[src/rtl/sweep_disp_pkg.sv]
// sweep_disp_pkg: shared segment encoding for the multiplexed 7-segment driver.
package sweep_disp_pkg;
  localparam int SEG_DP = 7;
  localparam logic [7:0] SEG_OFF = 8'h00;
  function automatic logic [6:0] hex7(input logic [3:0] v);
    case (v)
      4'h0: return 7'h3F;
      4'h1: return 7'h06;
      4'h2: return 7'h5B;
      4'h3: return 7'h4F;
      4'h4: return 7'h66;
      4'h5: return 7'h6D;
      4'h6: return 7'h7D;
      4'h7: return 7'h07;
      4'h8: return 7'h7F;
      4'h9: return 7'h6F;
      4'hA: return 7'h77;
      4'hB: return 7'h7C;
      4'hC: return 7'h39;
      4'hD: return 7'h5E;
      4'hE: return 7'h79;
      default: return 7'h71;
    endcase
  endfunction
endpackage

[src/rtl/hex_to_7seg.sv]
// hex_to_7seg: combinational 4-bit hex to active-high a..g segment decoder.
module hex_to_7seg
  import sweep_disp_pkg::*;
(
  input  logic [3:0] value,
  output logic [6:0] seg
);
  assign seg = hex7(value);
endmodule

[src/rtl/sweep_ndisp7seg.sv]
// sweep_ndisp7seg: multiplexed N-digit 7-segment driver with blanking, PWM dimming and frame snapshot.
module sweep_ndisp7seg
  import sweep_disp_pkg::*;
#(
  parameter int NDIGITS       = 4,
  parameter int NBITS_COMPARE = 26,
  parameter int COMPARE       = 100_000,
  parameter int DIM_BITS      = 3,
  parameter int ACTIVE_LOW    = 1
) (
  input  logic                   clk,
  input  logic                   rst,
  input  logic [4*NDIGITS-1:0]   digits,
  input  logic [NDIGITS-1:0]     dp,
  input  logic                   blank_lz,
  input  logic [DIM_BITS-1:0]    brightness,
  output logic [7:0]             seg,
  output logic [NDIGITS-1:0]     dispTrans,
  output logic                   frame_tick
);
  localparam int IW = $clog2(NDIGITS);
  localparam logic [NBITS_COMPARE-1:0] CMAX = NBITS_COMPARE'(COMPARE - 1);
  localparam logic [IW-1:0] ILAST = IW'(NDIGITS - 1);
  localparam logic INV = ACTIVE_LOW != 0;
  logic [NBITS_COMPARE-1:0] cnt;
  logic [IW-1:0] idx;
  logic [4*NDIGITS-1:0] snap_digits;
  logic [NDIGITS-1:0] snap_dp, blank, an;
  logic snap_blz, primed, tick, wrap, z;
  logic [3:0] cur;
  logic [6:0] hex;
  logic [7:0] seg_n;
  assign tick = cnt == CMAX;
  assign wrap = tick && idx == ILAST;
  assign cur  = snap_digits[4*idx +: 4];
  hex_to_7seg u_hex (.value(cur), .seg(hex));
  // A digit is a leading zero when it and every more-significant digit are zero.
  always_comb begin
    blank = '0;
    z = 1'b1;
    for (int i = NDIGITS - 1; i > 0; i--) begin
      z = z && snap_digits[4*i +: 4] == 4'h0;
      blank[i] = snap_blz && z;
    end
  end
  always_comb begin
    seg_n = SEG_OFF;
    seg_n[6:0] = blank[idx] ? 7'h00 : hex;
    seg_n[SEG_DP] = snap_dp[idx];
  end
  // cnt == 0 is the anti-ghost guard cycle at each digit switch.
  assign an = (cnt != '0 && cnt[DIM_BITS-1:0] <= brightness) ? NDIGITS'(1) << idx : '0;
  always_ff @(posedge clk or posedge rst)
    if (rst) begin
      cnt <= '0;
      idx <= '0;
      snap_digits <= '0;
      snap_dp <= '0;
      snap_blz <= 1'b0;
      primed <= 1'b0;
      seg <= SEG_OFF ^ {8{INV}};
      dispTrans <= {NDIGITS{INV}};
      frame_tick <= 1'b0;
    end else begin
      cnt <= tick ? '0 : cnt + 1'b1;
      if (tick) idx <= idx == ILAST ? '0 : idx + 1'b1;
      primed <= 1'b1;
      if (wrap || !primed) begin
        snap_digits <= digits;
        snap_dp <= dp;
        snap_blz <= blank_lz;
      end
      frame_tick <= wrap;
      seg <= seg_n ^ {8{INV}};
      dispTrans <= an ^ {NDIGITS{INV}};
    end
endmodule

[config.mk]
export PLATFORM = asap7
export DESIGN_NAME = sweep_ndisp7seg
export DESIGN_NICKNAME = d
export VERILOG_FILES = /design/src/rtl/sweep_disp_pkg.sv /design/src/rtl/hex_to_7seg.sv /design/src/rtl/sweep_ndisp7seg.sv
export SDC_FILE = /design/constraint.sdc
export NUM_CORES = 1
export LEC_CHECK = 0
export ABC_AREA = 1
export BUFFER_PORTS_ARGS = -buffer_cell BUFx2_ASAP7_75t_R
export CORE_UTILIZATION = 31
export CORNER = TC
export CTS_CLUSTER_DIAMETER = 40
export DETAILED_ROUTE_END_ITERATION = 16
export GPL_TIMING_DRIVEN = 0
export MAX_ROUTING_LAYER = M5
export PLACE_DENSITY_LB_ADDON = 0.1
export SLEW_MARGIN = 25
export SYNTH_ARGS = -nofsm -noshare
export SYNTH_HDL_FRONTEND = slang
export SYNTH_SLANG_ARGS = --single-unit
[constraint.sdc]
# times in ps, capacitances in fF
create_clock -name clk -period 570 [get_ports clk]
set_clock_uncertainty 20 [all_clocks]
set_input_delay 85.5 -clock clk [delete_from_list [all_inputs] [get_ports clk]]
set_output_delay 85.5 -clock clk [all_outputs]
set_load 0.5 [all_outputs]
==> results of run 1 <==
==> synthesized netlist by cell type (all sizes together) <==
cell	count	area, sq um
OR4	1	0.102
DFFASRHQN	63	23.9
AO22	2	0.262
AND4	6	0.612
OAI22	1	0.146
NOR3	1	0.160
AND2	12	1.05
OA22	1	0.146
TIEHI	1	0.0437
NAND3	7	1.25
OR3	1	0.0875
BUF	10	1.49
NAND2	47	4.52
AOI21	41	4.78
OA21	2	0.204
AND5	2	0.233
INV	63	2.84
OAI21	11	1.28
XOR2	13	2.08
AND3	10	0.875
AOI221	1	0.204
NOR2	99	11.6
AO21	7	0.612
AOI22	2	0.292
==> report_power, final <==
part           leakage [nW]  switching [mW]  internal, mW  total [mW]
Sequential             10.5         0.00347        0.0999       0.103
Clock                  1.89          0.0454        0.0482      0.0936
Combinational          35.6          0.0312        0.0195      0.0507
Total                  48.0          0.0800         0.168       0.248
==> worst max-delay path: cells and delay by family (launching register included) <==
kind / cells / cell delay, ps
buffers and inverters: 1 / 47
and+or+nand+nor: 5 / 127
AOI/OAI and AO/OA: 1 / 21
DFF: 1 / 77
==> cell families (layout without fill, tap and decap cells) <==
family	after synthesis	in the layout	share of synthesized area, %
AO/OA/AOI/OAI	68	68	13.5
XOR/XNOR	13	13	3.55
buffers and inverters	73	128	7.36
flip-flops	63	63	40.6
other	1	64	0.0744
AND/OR/NAND/NOR	186	186	34.9
==> routing by layer <==
layer	vias to the layer above	wire [um]
M7	-	0
M1	1418	-
M4	25	51
M2	1927	492
M5	0	33
M3	102	457
M6	0	0
==> area by class of cell <==
class | count | area, sq um | area share [%]
flip-flops and latches | 63 | 23.9 | 34.4
inverters | 63 | 2.87 | 4.13
plain buffers | 10 | 1.49 | 2.14
clock buffers | 15 | 1.59 | 2.29
multi-input cells | 267 | 30.5 | 43.9
tie cells | 64 | 2.80 | 4.03
repair buffers | 40 | 3.41 | 4.91
well taps | 100 | 2.92 | 4.20
==> state kept, by name (all words and copies together), names as in the netlist <==
| register | flops |
|---|---|
| frame_tick | 1 |
| dispTrans | 4 |
| snap_digits | 16 |
| cnt | 26 |
| snap_blz | 1 |
| seg | 8 |
| primed | 1 |
| snap_dp | 4 |
| idx | 2 |
==> worst min-delay path by stage <==
stage | startpoint | to | slack (ps)
6_report | rst | snap_digits[3]$_DFFE_PP0P_ | 15
5_1_grt | rst | snap_digits[0]$_DFFE_PP0P_ | 11
4_1_cts | rst | snap_digits[3]$_DFFE_PP0P_ | 12
3_5_place_dp | cnt[0]$_DFF_PP0_ | cnt[0]$_DFF_PP0_ | 38
3_3_place_gp | cnt[0]$_DFF_PP0_ | cnt[0]$_DFF_PP0_ | 37
2_1_floorplan | cnt[0]$_DFF_PP0_ | cnt[0]$_DFF_PP0_ | 35
==> placed cells by master (no fill, tap or decap) <==
| master | synthesis | final |
|---|---|---|
| AND2x2 | 12 | 12 |
| AND3x1 | 10 | 10 |
| AND4x1 | 6 | 6 |
| AND5x1 | 2 | 2 |
| AO21x1 | 7 | 7 |
| AO22x1 | 2 | 2 |
| AOI21x1 | 41 | 41 |
| AOI221x1 | 1 | 1 |
| AOI22x1 | 2 | 2 |
| BUFx10 | 0 | 1 |
| BUFx12f | 3 | 3 |
| BUFx16f | 0 | 2 |
| BUFx2 | 4 | 46 |
| BUFx4 | 0 | 9 |
| BUFx4f | 1 | 1 |
| BUFx6f | 2 | 2 |
| BUFx8 | 0 | 1 |
| DFFASRHQNx1 | 63 | 63 |
| INVx1 | 59 | 58 |
| INVx2 | 2 | 2 |
| INVx3 | 2 | 3 |
| NAND2x1 | 40 | 40 |
| NAND2x2 | 7 | 7 |
| NAND3x1 | 6 | 6 |
| NAND3x2 | 1 | 1 |
| NOR2x1 | 48 | 48 |
| NOR2x2 | 51 | 51 |
| NOR3x1 | 1 | 1 |
| OA21x2 | 2 | 2 |
| OA22x2 | 1 | 1 |
| OAI21x1 | 11 | 11 |
| OAI22x1 | 1 | 1 |
| OR3x1 | 1 | 1 |
| OR4x1 | 1 | 1 |
| TIEHIx1 | 1 | 64 |
| XOR2x2 | 13 | 13 |
==> per-stage QoR <==
stage | total power, mW | cell area (sq um) | utilization (%)
2_1_floorplan | 0.146 | 61.6 | -
4_1_cts | 0.251 | 69.5 | 37.5
3_3_place_gp | 0.156 | 67.2 | 36.3
5_1_grt | 0.259 | 69.5 | 37.5
6_report | 0.248 | 69.5 | 37.5
3_5_place_dp | 0.157 | 67.9 | 36.7
==> summary.md, run 1 <==
| Metric | Value |
|---|---|
| Outcome | `completed` |
| Crit path DAT | `between 300 and 400 ps` |
| Smallest hold slack | `14.6 ps` |
| Critical-path cell list | `NOR2x1 -> NAND3x2 -> NOR2x2 -> NAND3x1 -> BUFx2 -> AOI21x1 -> NOR2x2` |
| Final non-filler cell total | `622` |
| Mean post-synth cell area | `0.146 sq um` |
| Number of placed instances, taps included | `around 610` |
| Die height | `approximately 16 um` |
| Num rows | `50` |
| Fin crit period | `approximately 320 ps` |
| Layout net count | `about 540` |
| Reg2Reg Launch Point | `cnt[16]$_DFF_PP0_` |
| Grt M3 use | `under 10%` |
| Share of post-route cells with drive strength above 1 | `a little under a third` |
| Pre-CTS setup slack | `approximately 260 ps` |
| Clock sinks | `63` |
| Worst setup margin | `255 ps` |
| Count of final hold-check violations | `0` |
| Max transition margin | `roughly 76%` |
| Flops & latches, synth | `63` |
| Port Buffers | `38` |
| Detailed-route via count | `between 3000 and 4000` |
| Placer Congestion | `between 0.5 and 0.6` |
| GRT overflow | `0` |
| Crit. Startpoint | `cnt[16]$_DFF_PP0_` |
| VDD IR max | `roughly 0.0011 V` |
| RSZ-0062 raised after global routing | `no` |
| Antenna Violating Nets Remaining | `0` |
| Area Growth Syn to Fin | `18.2%` |
| Max_cap viols | `0` |
| R2R cell count | `7` |
| Fmax | `around 3200 MHz` |
| WL final | `~1000 um` |
| Pwr dens | `between 3000 and 4000 nW/um^2` |
| Final HPWL DP | `~800 um` |
| Endpoint class of the critical path | `flop` |
| Post-DR wirelength/cell | `roughly 1.7 um` |
| Post-CTS Setup Bufs | `0` |
| Unique masters post-synth | `32` |
| Kind of critical path | `flop to flop` |
| Least-Margin Pin Slew | `between 70 and 80 ps` |
| Worst R2R End | `snap_digits[0]$_DFFE_PP0P_` |
| DRC violations left | `0` |
| First-pass detailed-route iteration total | `2` |
| Post-Synthesis Cell Area | `~59 sq um` |
| FF-to-FF setup slack | `~250 ps` |
| M4 Track Usage GR | `~1.3%` |
| Crit-path slowest cell | `DFFASRHQNx1` |
| CP peak stage delay | `roughly 77 ps` |
| # hold bufs at CTS | `0` |
| Root Buffer Master | `BUFx4` |
| CP required | `595 ps` |
| Vias in the first global route | `approximately 3500` |
| Period utilization | `roughly 55%` |
| M2 usage | `14.2%` |
| Startpoint types | `flop` |
| Die width | `approximately 16 um` |
| DRT iter0 DRCs | `35` |
| Setup TNS | `0 ps` |
| Vias per cell | `5.58` |
| Core footprint | `185 sq um` |
| H-tree depth | `3` |
| Clk slew on worst S/H paths | `20 ps` |
| I/O pins | `39` |
| # setup viols final | `0` |
| Lkg Pwr | `just under 50 nW` |
| Fillers | `984` |
| Die area | `249 sq um` |
| All-Layer GR Usage | `approximately 7.2%` |
| Cells after synthesis | `404` |
| Post-synthesis sequential area ratio | `approximately two fifths` |
| Initial Utilization | `between 30% and 40%` |
| Worst-skew pair later-pin latency | `between 60 and 70 ps` |
| Worst setup path end | `snap_digits[0]$_DFFE_PP0P_` |
| Antenna Cells | `0` |
| CTS buffer count | `9` |
| Synth Warn # | `1` |
| Largest net degree at the start of global routing | `26` |
| CTS tree | `done` |
| Post-CTS sizing | `0` |
| GRT busiest layer | `M2` |
| Wire length of the first global-routing pass | `between 1500 and 2000 um` |
| Worst Hold Class | `input port to asynchronous set/reset pin` |
| Max-slew violation count | `0` |
| Crit-path most repeated cell | `NOR2x2` |
| Clk buf depth | `2` |
| Maximum fanout along the worst path | `10` |
(Power assumes the default switching activity.)
==> run 2: changes to the inputs <==
clock period = 305 ps   (was 570 ps; I/O delays follow)
==> run 2 against run 1 <==
Effect of this change:
- cell area rose by 8.7%
- sequential power rose by 87%
- final cell count rose by 12%
- fmax rose by 7.6%
- sequential cell count did not move
- combinational power rose by 110%
- worst hold slack got worse by 11 ps
- core utilization rose by 3.3 points
- die area did not move
- global-route usage rose by 0.10 points
- count of clock-buffer cells in the layout fell by 2
- sequential share of layout area fell by 2.8 points
==> summary.md, run 2 (synthesis results as in run 1) <==
| Metric | Value |
|---|---|
| Final HPWL DP | `just under 800 um` |
| Port Buffers | `38` |
| Smallest hold slack | `between 3 and 4 ps` |
| Final instance area | `between 70 and 80 sq um` |
| Fin crit period | `~290 ps` |
| Sw power | `roughly 0.16 mW` |
| GRT overflow | `0` |
| Clk slew on worst S/H paths | `~23 ps` |
| Commonest non-fill, non-tap cell in the layout | `BUFx2` |
| Max_cap viols | `0` |
| M4 routed WL | `43 um` |
| VDD IR max | `around 0.0022 V` |
| Worst Hold Class | `input port to flop` |
| I/O pins | `39` |
| First-pass detailed-route iteration total | `4` |
| Fmax | `roughly 3400 MHz` |
| Sequential Power Share | `about 40%` |
| Core Util, Final | `roughly 41%` |
| All-Layer GR Usage | `around 7.3%` |
| Die width | `15.8 um` |
| Area Growth Syn to Fin | `28.5%` |
| Wire length of the first global-routing pass | `roughly 1800 um` |
| Layout net count | `616` |
| Crit path DAT | `317 ps` |
| Share of post-route cells with drive strength above 1 | `around two fifths` |
| Placed Instance Area | `about 67 sq um` |
| Max-slew violation count | `0` |
| Detailed-route via count | `about 3800` |
| Core footprint | `185 sq um` |
| Max FFs per register | `26` |
| Power consumption | `approximately 0.48 mW` |
| Vias in the first global route | `roughly 3600` |
| Die area | `249 sq um` |
| Startpoint types | `flop` |
| Top reg by flops | `cnt` |
| Vias per cell | `~5.5` |
| Outcome | `completed` |
| Antenna Violating Nets Remaining | `0` |
| CTS buffer count | `9` |
| M3 routed WL | `between 400 and 500 um` |
| P_int | `0.320 mW` |
| Num rows | `50` |
| Worst-skew pair later-pin latency | `63 ps` |
| # setup viols final | `0` |
| Clock sinks | `63` |
| DRT iter0 DRCs | `87` |
| Period utilization | `a little over nine tenths` |
| Largest net degree at the start of global routing | `64` |
| H-tree depth | `3` |
| Sw Share | `between 30% and 40%` |
| Kind of critical path | `flop to flop` |
| Root Buffer Master | `BUFx4` |
| CP required | `about 330 ps` |
| Initial Utilization | `about a third` |
| Biggest regs | `cnt x26, snap_digits x16, seg x8` |
| Die height | `15.8 um` |
| Count of final hold-check violations | `0` |
| DRC violations left | `0` |
| RSZ-0062 raised after global routing | `no` |
| Antenna Cells | `0` |
| Wl on M2 | `515 um` |
| Maximum fanout along the worst path | `10` |
| Clk buf depth | `2` |
| Combinational power share | `a little over a fifth` |
| Post-DR wirelength/cell | `about 1.5 um` |
| Clk pwr share | `a little under two fifths` |
| WL final | `~1100 um` |
| Pre-CTS setup slack | `-9.00 ps` |
| Least-Margin Pin Slew | `approximately 77 ps` |
| Placer Congestion | `around 0.56` |
| Commonest cells after routing, fill and taps aside | `BUFx2 (85), TIEHIx1 (64), DFFASRHQNx1 (63), INVx1 (57), NOR2x2 (53)` |
| Endpoint class of the critical path | `flop` |
| CTS tree | `done` |
| Worst setup margin | `between 10 and 15 ps` |
| Pwr dens | `~6300 nW/um^2` |
| Lkg Pwr | `around 57 nW` |
| Max transition margin | `~76%` |
## run 2: changes by cell type in the layout (fill, tap and decap cells not counted), moves of 2 or more
cell / previous run / this run
BUFx2: 46 / 85
BUFx3: 0 / 30
NAND2x1: 40 / 36
NAND2x2: 7 / 11
NOR2x1: 48 / 46
NOR2x2: 51 / 53
## run 2: final cells by class
type / count / area (sq um)
Timing Repair Buffer: 112 / 9.05
Multi-Input combinational cell: 267 / 30.9
Fill cell: 996 / 110
Tap cell: 100 / 2.92
Inverter: 63 / 2.89
Clock buffer: 13 / 1.47
Sequential cell: 63 / 23.9
Clock inverter: 2 / 0.160
Tie cell: 64 / 2.80
Buffer: 10 / 1.49
## run 2: power by group through the flow
| stage | logic, mW | registers [mW] | clock network (mW) |
|---|---|---|---|
| after global routing | 0.111 | 0.194 | 0.194 |
| final | 0.104 | 0.193 | 0.180 |
| after detailed placement | 0.0930 | 0.198 | 0 |
| after CTS | 0.102 | 0.193 | 0.184 |
| after global placement | 0.0925 | 0.198 | 0 |
| after floorplan | 0.0752 | 0.197 | 0 |
## run 2: timing repair
| action | in CTS | in global routing |
|---|---|---|
| endpoints found under the hold margin | 25 | 16 |
| hold buffers | 41 | 2 |
| resized for setup | 4 | 7 |
| endpoints found under the setup margin | 23 | 23 |
| setup buffers | 7 | 21 |
| pin swaps | 1 | 5 |
| gates cloned | 0 | 1 |
## run 2: routing by layer
layer  part of all wire, %  GRT usage, %  vias up
M1                       -             -     1562
M2                      48          14.6     2102
M3                      45          9.76       96
M4                     4.0          1.43       27
M5                     2.6          2.10        0
M6                       0             -        0
M7                       0             -        -
## run 2: through the flow
step / TNS, ps / cells
2_1_floorplan: 0 / 467
3_3_place_gp: -97.5 / 605
3_5_place_dp: -134 / 605
4_1_cts: 0 / 668
5_1_grt: 0 / 694
6_report: 0 / 694
## run 2: critical path, cell delays in order, from the launching register on
cell,delay (ps)
DFFASRHQNx1,70
NAND2x1,22
NOR2x1,19
NAND2x2,20
NOR2x2,18
NAND3x1,26
BUFx3,39
AOI21x1,20
NOR2x2,13
## run 2: final timing paths
path,cells after the start,slack [ps],to,startpoint
setup / recovery,8,12,snap_digits[1]$_DFFE_PP0P_,cnt[23]$_DFF_PP0_
hold / removal,4,4,snap_digits[7]$_DFFE_PP0P_,digits[7]
setup reg to reg,8,12,snap_digits[1]$_DFFE_PP0P_,cnt[23]$_DFF_PP0_
hold reg to reg,0,39,cnt[0]$_DFF_PP0_,cnt[0]$_DFF_PP0_
max in group asynchronous,6,148,seg[7]$_DFF_PP1_,rst
min in group asynchronous,4,8,snap_digits[6]$_DFFE_PP0P_,rst
==> run 3: changes to the inputs <==
CORE_ASPECT_RATIO = 1.1   (was default)
==> run 3 against run 2 <==
Effect of this change:
- global-route usage increased by 0.13 points
- routed wire length is 1.9% higher
- non-clock buffer count stayed put
- register-to-register slack worse by 2 ps
- clock power shrank 12%
- via count increased by 0.42%
- total power decreased by 4.8%
- first-iteration DRC count fell by 60%
- setup slack lost 1.8 ps
- critical path depth is the same
- count of clock-buffer cells in the layout did not move
- worst hold slack better by 5.3 ps
- critical path type unchanged
- largest cell class unchanged
- largest power group unchanged
==> summary.md, run 3 (synthesis results as in run 1) <==
| Metric | Value |
|---|---|
| Outcome | `completed` |
| Placer Congestion | `0.549` |
| M3 routed WL | `542 um` |
| Endpoint class of the critical path | `flop` |
| Biggest regs | `cnt x26, snap_digits x16, seg x8` |
| CP required | `roughly 330 ps` |
| Number of placed instances, taps included | `611` |
| M4 routed WL | `around 38 um` |
| Antenna Cells | `0` |
| H-tree depth | `3` |
| Startpoint types | `flop` |
| Count of final hold-check violations | `0` |
| Period utilization | `between 90% and 100%` |
| All-Layer GR Usage | `around 7.5%` |
| Layout net count | `616` |
| Num rows | `53` |
| Max-slew violation count | `0` |
| Core Util, Final | `about two fifths` |
| Top reg by flops | `cnt` |
| Port Buffers | `38` |
| Least-Margin Pin Slew | `roughly 210 ps` |
| Share of post-route cells with drive strength above 1 | `around two fifths` |
| Initial Utilization | `roughly a third` |
| Crit-path slowest cell | `DFFASRHQNx1` |
| Crit-path most repeated cell | `NOR2x2` |
| Worst-skew pair later-pin latency | `62 ps` |
| Worst R2R End | `snap_digits[1]$_DFFE_PP0P_` |
| Vias per cell | `roughly 5.4` |
| First-pass detailed-route iteration total | `2` |
| Clk slew on worst S/H paths | `21 ps` |
| Reg2Reg Launch Point | `idx[0]$_DFFE_PP0P_` |
| VDD IR max | `between 0.0015 and 0.002 V` |
| DRC violations left | `0` |
| I/O pins | `39` |
| FF-to-FF setup slack | `just over 10 ps` |
| Final HPWL DP | `around 790 um` |
| Largest net degree at the start of global routing | `64` |
| Worst Path Buf+Inv | `4` |
| Wl on M2 | `467 um` |
| Root Buffer Master | `BUFx4` |
| Smallest hold slack | `a little over 9 ps` |
| Fmax | `around 3400 MHz` |
| Post-DR wirelength/cell | `1.55 um` |
| Antenna Violating Nets Remaining | `0` |
| Detailed-route via count | `roughly 3800` |
| Commonest non-fill, non-tap cell in the layout | `BUFx2` |
| R2R cell count | `8` |
| Lkg Pwr | `56.2 nW` |
| Core footprint | `187 sq um` |
| Max layer used | `M5` |
| CP peak stage delay | `62 ps` |
| Final non-filler cell total | `~700` |
| Area Growth Syn to Fin | `27.6%` |
| Maximum fanout along the worst path | `10` |
| Max_cap viols | `0` |
| CTS buffer count | `9` |
| Vias in the first global route | `around 3800` |
| RSZ-0062 raised after global routing | `no` |
| Critical-path cell list | `BUFx6f -> BUFx12f -> NOR2x2 -> INVx2 -> OAI21x1 -> BUFx12 -> NOR2x2 -> NOR2x2` |
| DRT iter0 DRCs | `35` |
| Clock sinks | `63` |
| Fin crit period | `~290 ps` |
| Crit path DAT | `approximately 320 ps` |
| Wire length of the first global-routing pass | `about 1800 um` |
| Die height | `16.4 um` |
| CTS tree | `done` |
| Clk buf depth | `2` |
| Commonest cells after routing, fill and taps aside | `BUFx2 (86), TIEHIx1 (64), DFFASRHQNx1 (63), INVx1 (57), NOR2x2 (53)` |
| Die area | `approximately 250 sq um` |
| Worst Hold Class | `input port to asynchronous set/reset pin` |
| Max FFs per register | `26` |
| GRT overflow | `0` |
| # setup viols final | `0` |
| Top delay family on crit path | `buffers and inverters` |
| Pwr dens | `6050 nW/um^2` |
| WL final | `between 1000 and 1500 um` |
| Die width | `between 15 and 20 um` |
| Kind of critical path | `flop to flop` |
| Max transition margin | `approximately 34%` |
==> run 3: worst max-delay path by stage <==
stage,start,to,slack (ps),depth (start not counted)
final,idx[0]$_DFFE_PP0P_,snap_digits[1]$_DFFE_PP0P_,10,8
after global routing,idx[0]$_DFFE_PP0P_,snap_blz$_DFFE_PP0P_,0.2,8
after CTS,cnt[10]$_DFF_PP0_,snap_digits[3]$_DFFE_PP0P_,0.7,8
after detailed placement,cnt[6]$_DFF_PP0_,snap_digits[0]$_DFFE_PP0P_,-10,8
after global placement,cnt[22]$_DFF_PP0_,snap_digits[1]$_DFFE_PP0P_,-8,8
after floorplan,cnt[4]$_DFF_PP0_,cnt[19]$_DFF_PP0_,18,6
==> run 3: cell type report <==
type | instances | area (sq um)
plain buffers | 10 | 1.49
well taps | 106 | 3.09
tie cells | 64 | 2.80
clock inverters | 1 | 0.0729
flip-flops and latches | 63 | 23.9
repair buffers | 112 | 8.68
inverters | 63 | 2.89
multi-input cells | 267 | 30.8
clock buffers | 13 | 1.31
fillers | 996 | 112
==> run 3: where the power goes <==
group,total (mW),switching [mW],internal (mW)
clock,0.159,0.0839,0.0747
combinational,0.102,0.0602,0.0421
sequential,0.193,0.00658,0.187
==> run 3: worst register-to-register path: cells and delay by family (launching register included) <==
family	cells	stage delay (ps)
buffers and inverters	4	107
DFF	1	62
and+or+nand+nor	3	52
AOI/OAI and AO/OA	1	36
==> run 3: timing repair <==
item,4_1_cts,5_1_grt
gates cloned,0,1
gates resized for setup,5,6
setup endpoints to repair,23,22
hold buffers,42,1
hold endpoints to repair,24,1
pin swaps,2,5
setup buffers,8,22
==> run 3: layer usage <==
metal,track usage [%],vias up
M2,12.9,2104
M7,-,-
M6,-,0
M3,11.5,101
M1,-,1561
M4,1.37,37
M5,2.25,0
==> run 3: stage by stage <==
stage	setup WS [ps]	power [mW]	TNS (ps)	instance area [sq um]
final	10.2	0.454	0	75.0
after global routing	0.165	0.475	0	75.0
after CTS	0.681	0.461	0	72.8
after detailed placement	-9.56	0.291	-146	67.4
after global placement	-8.14	0.291	-112	67.4
after floorplan	17.8	0.272	0	61.6
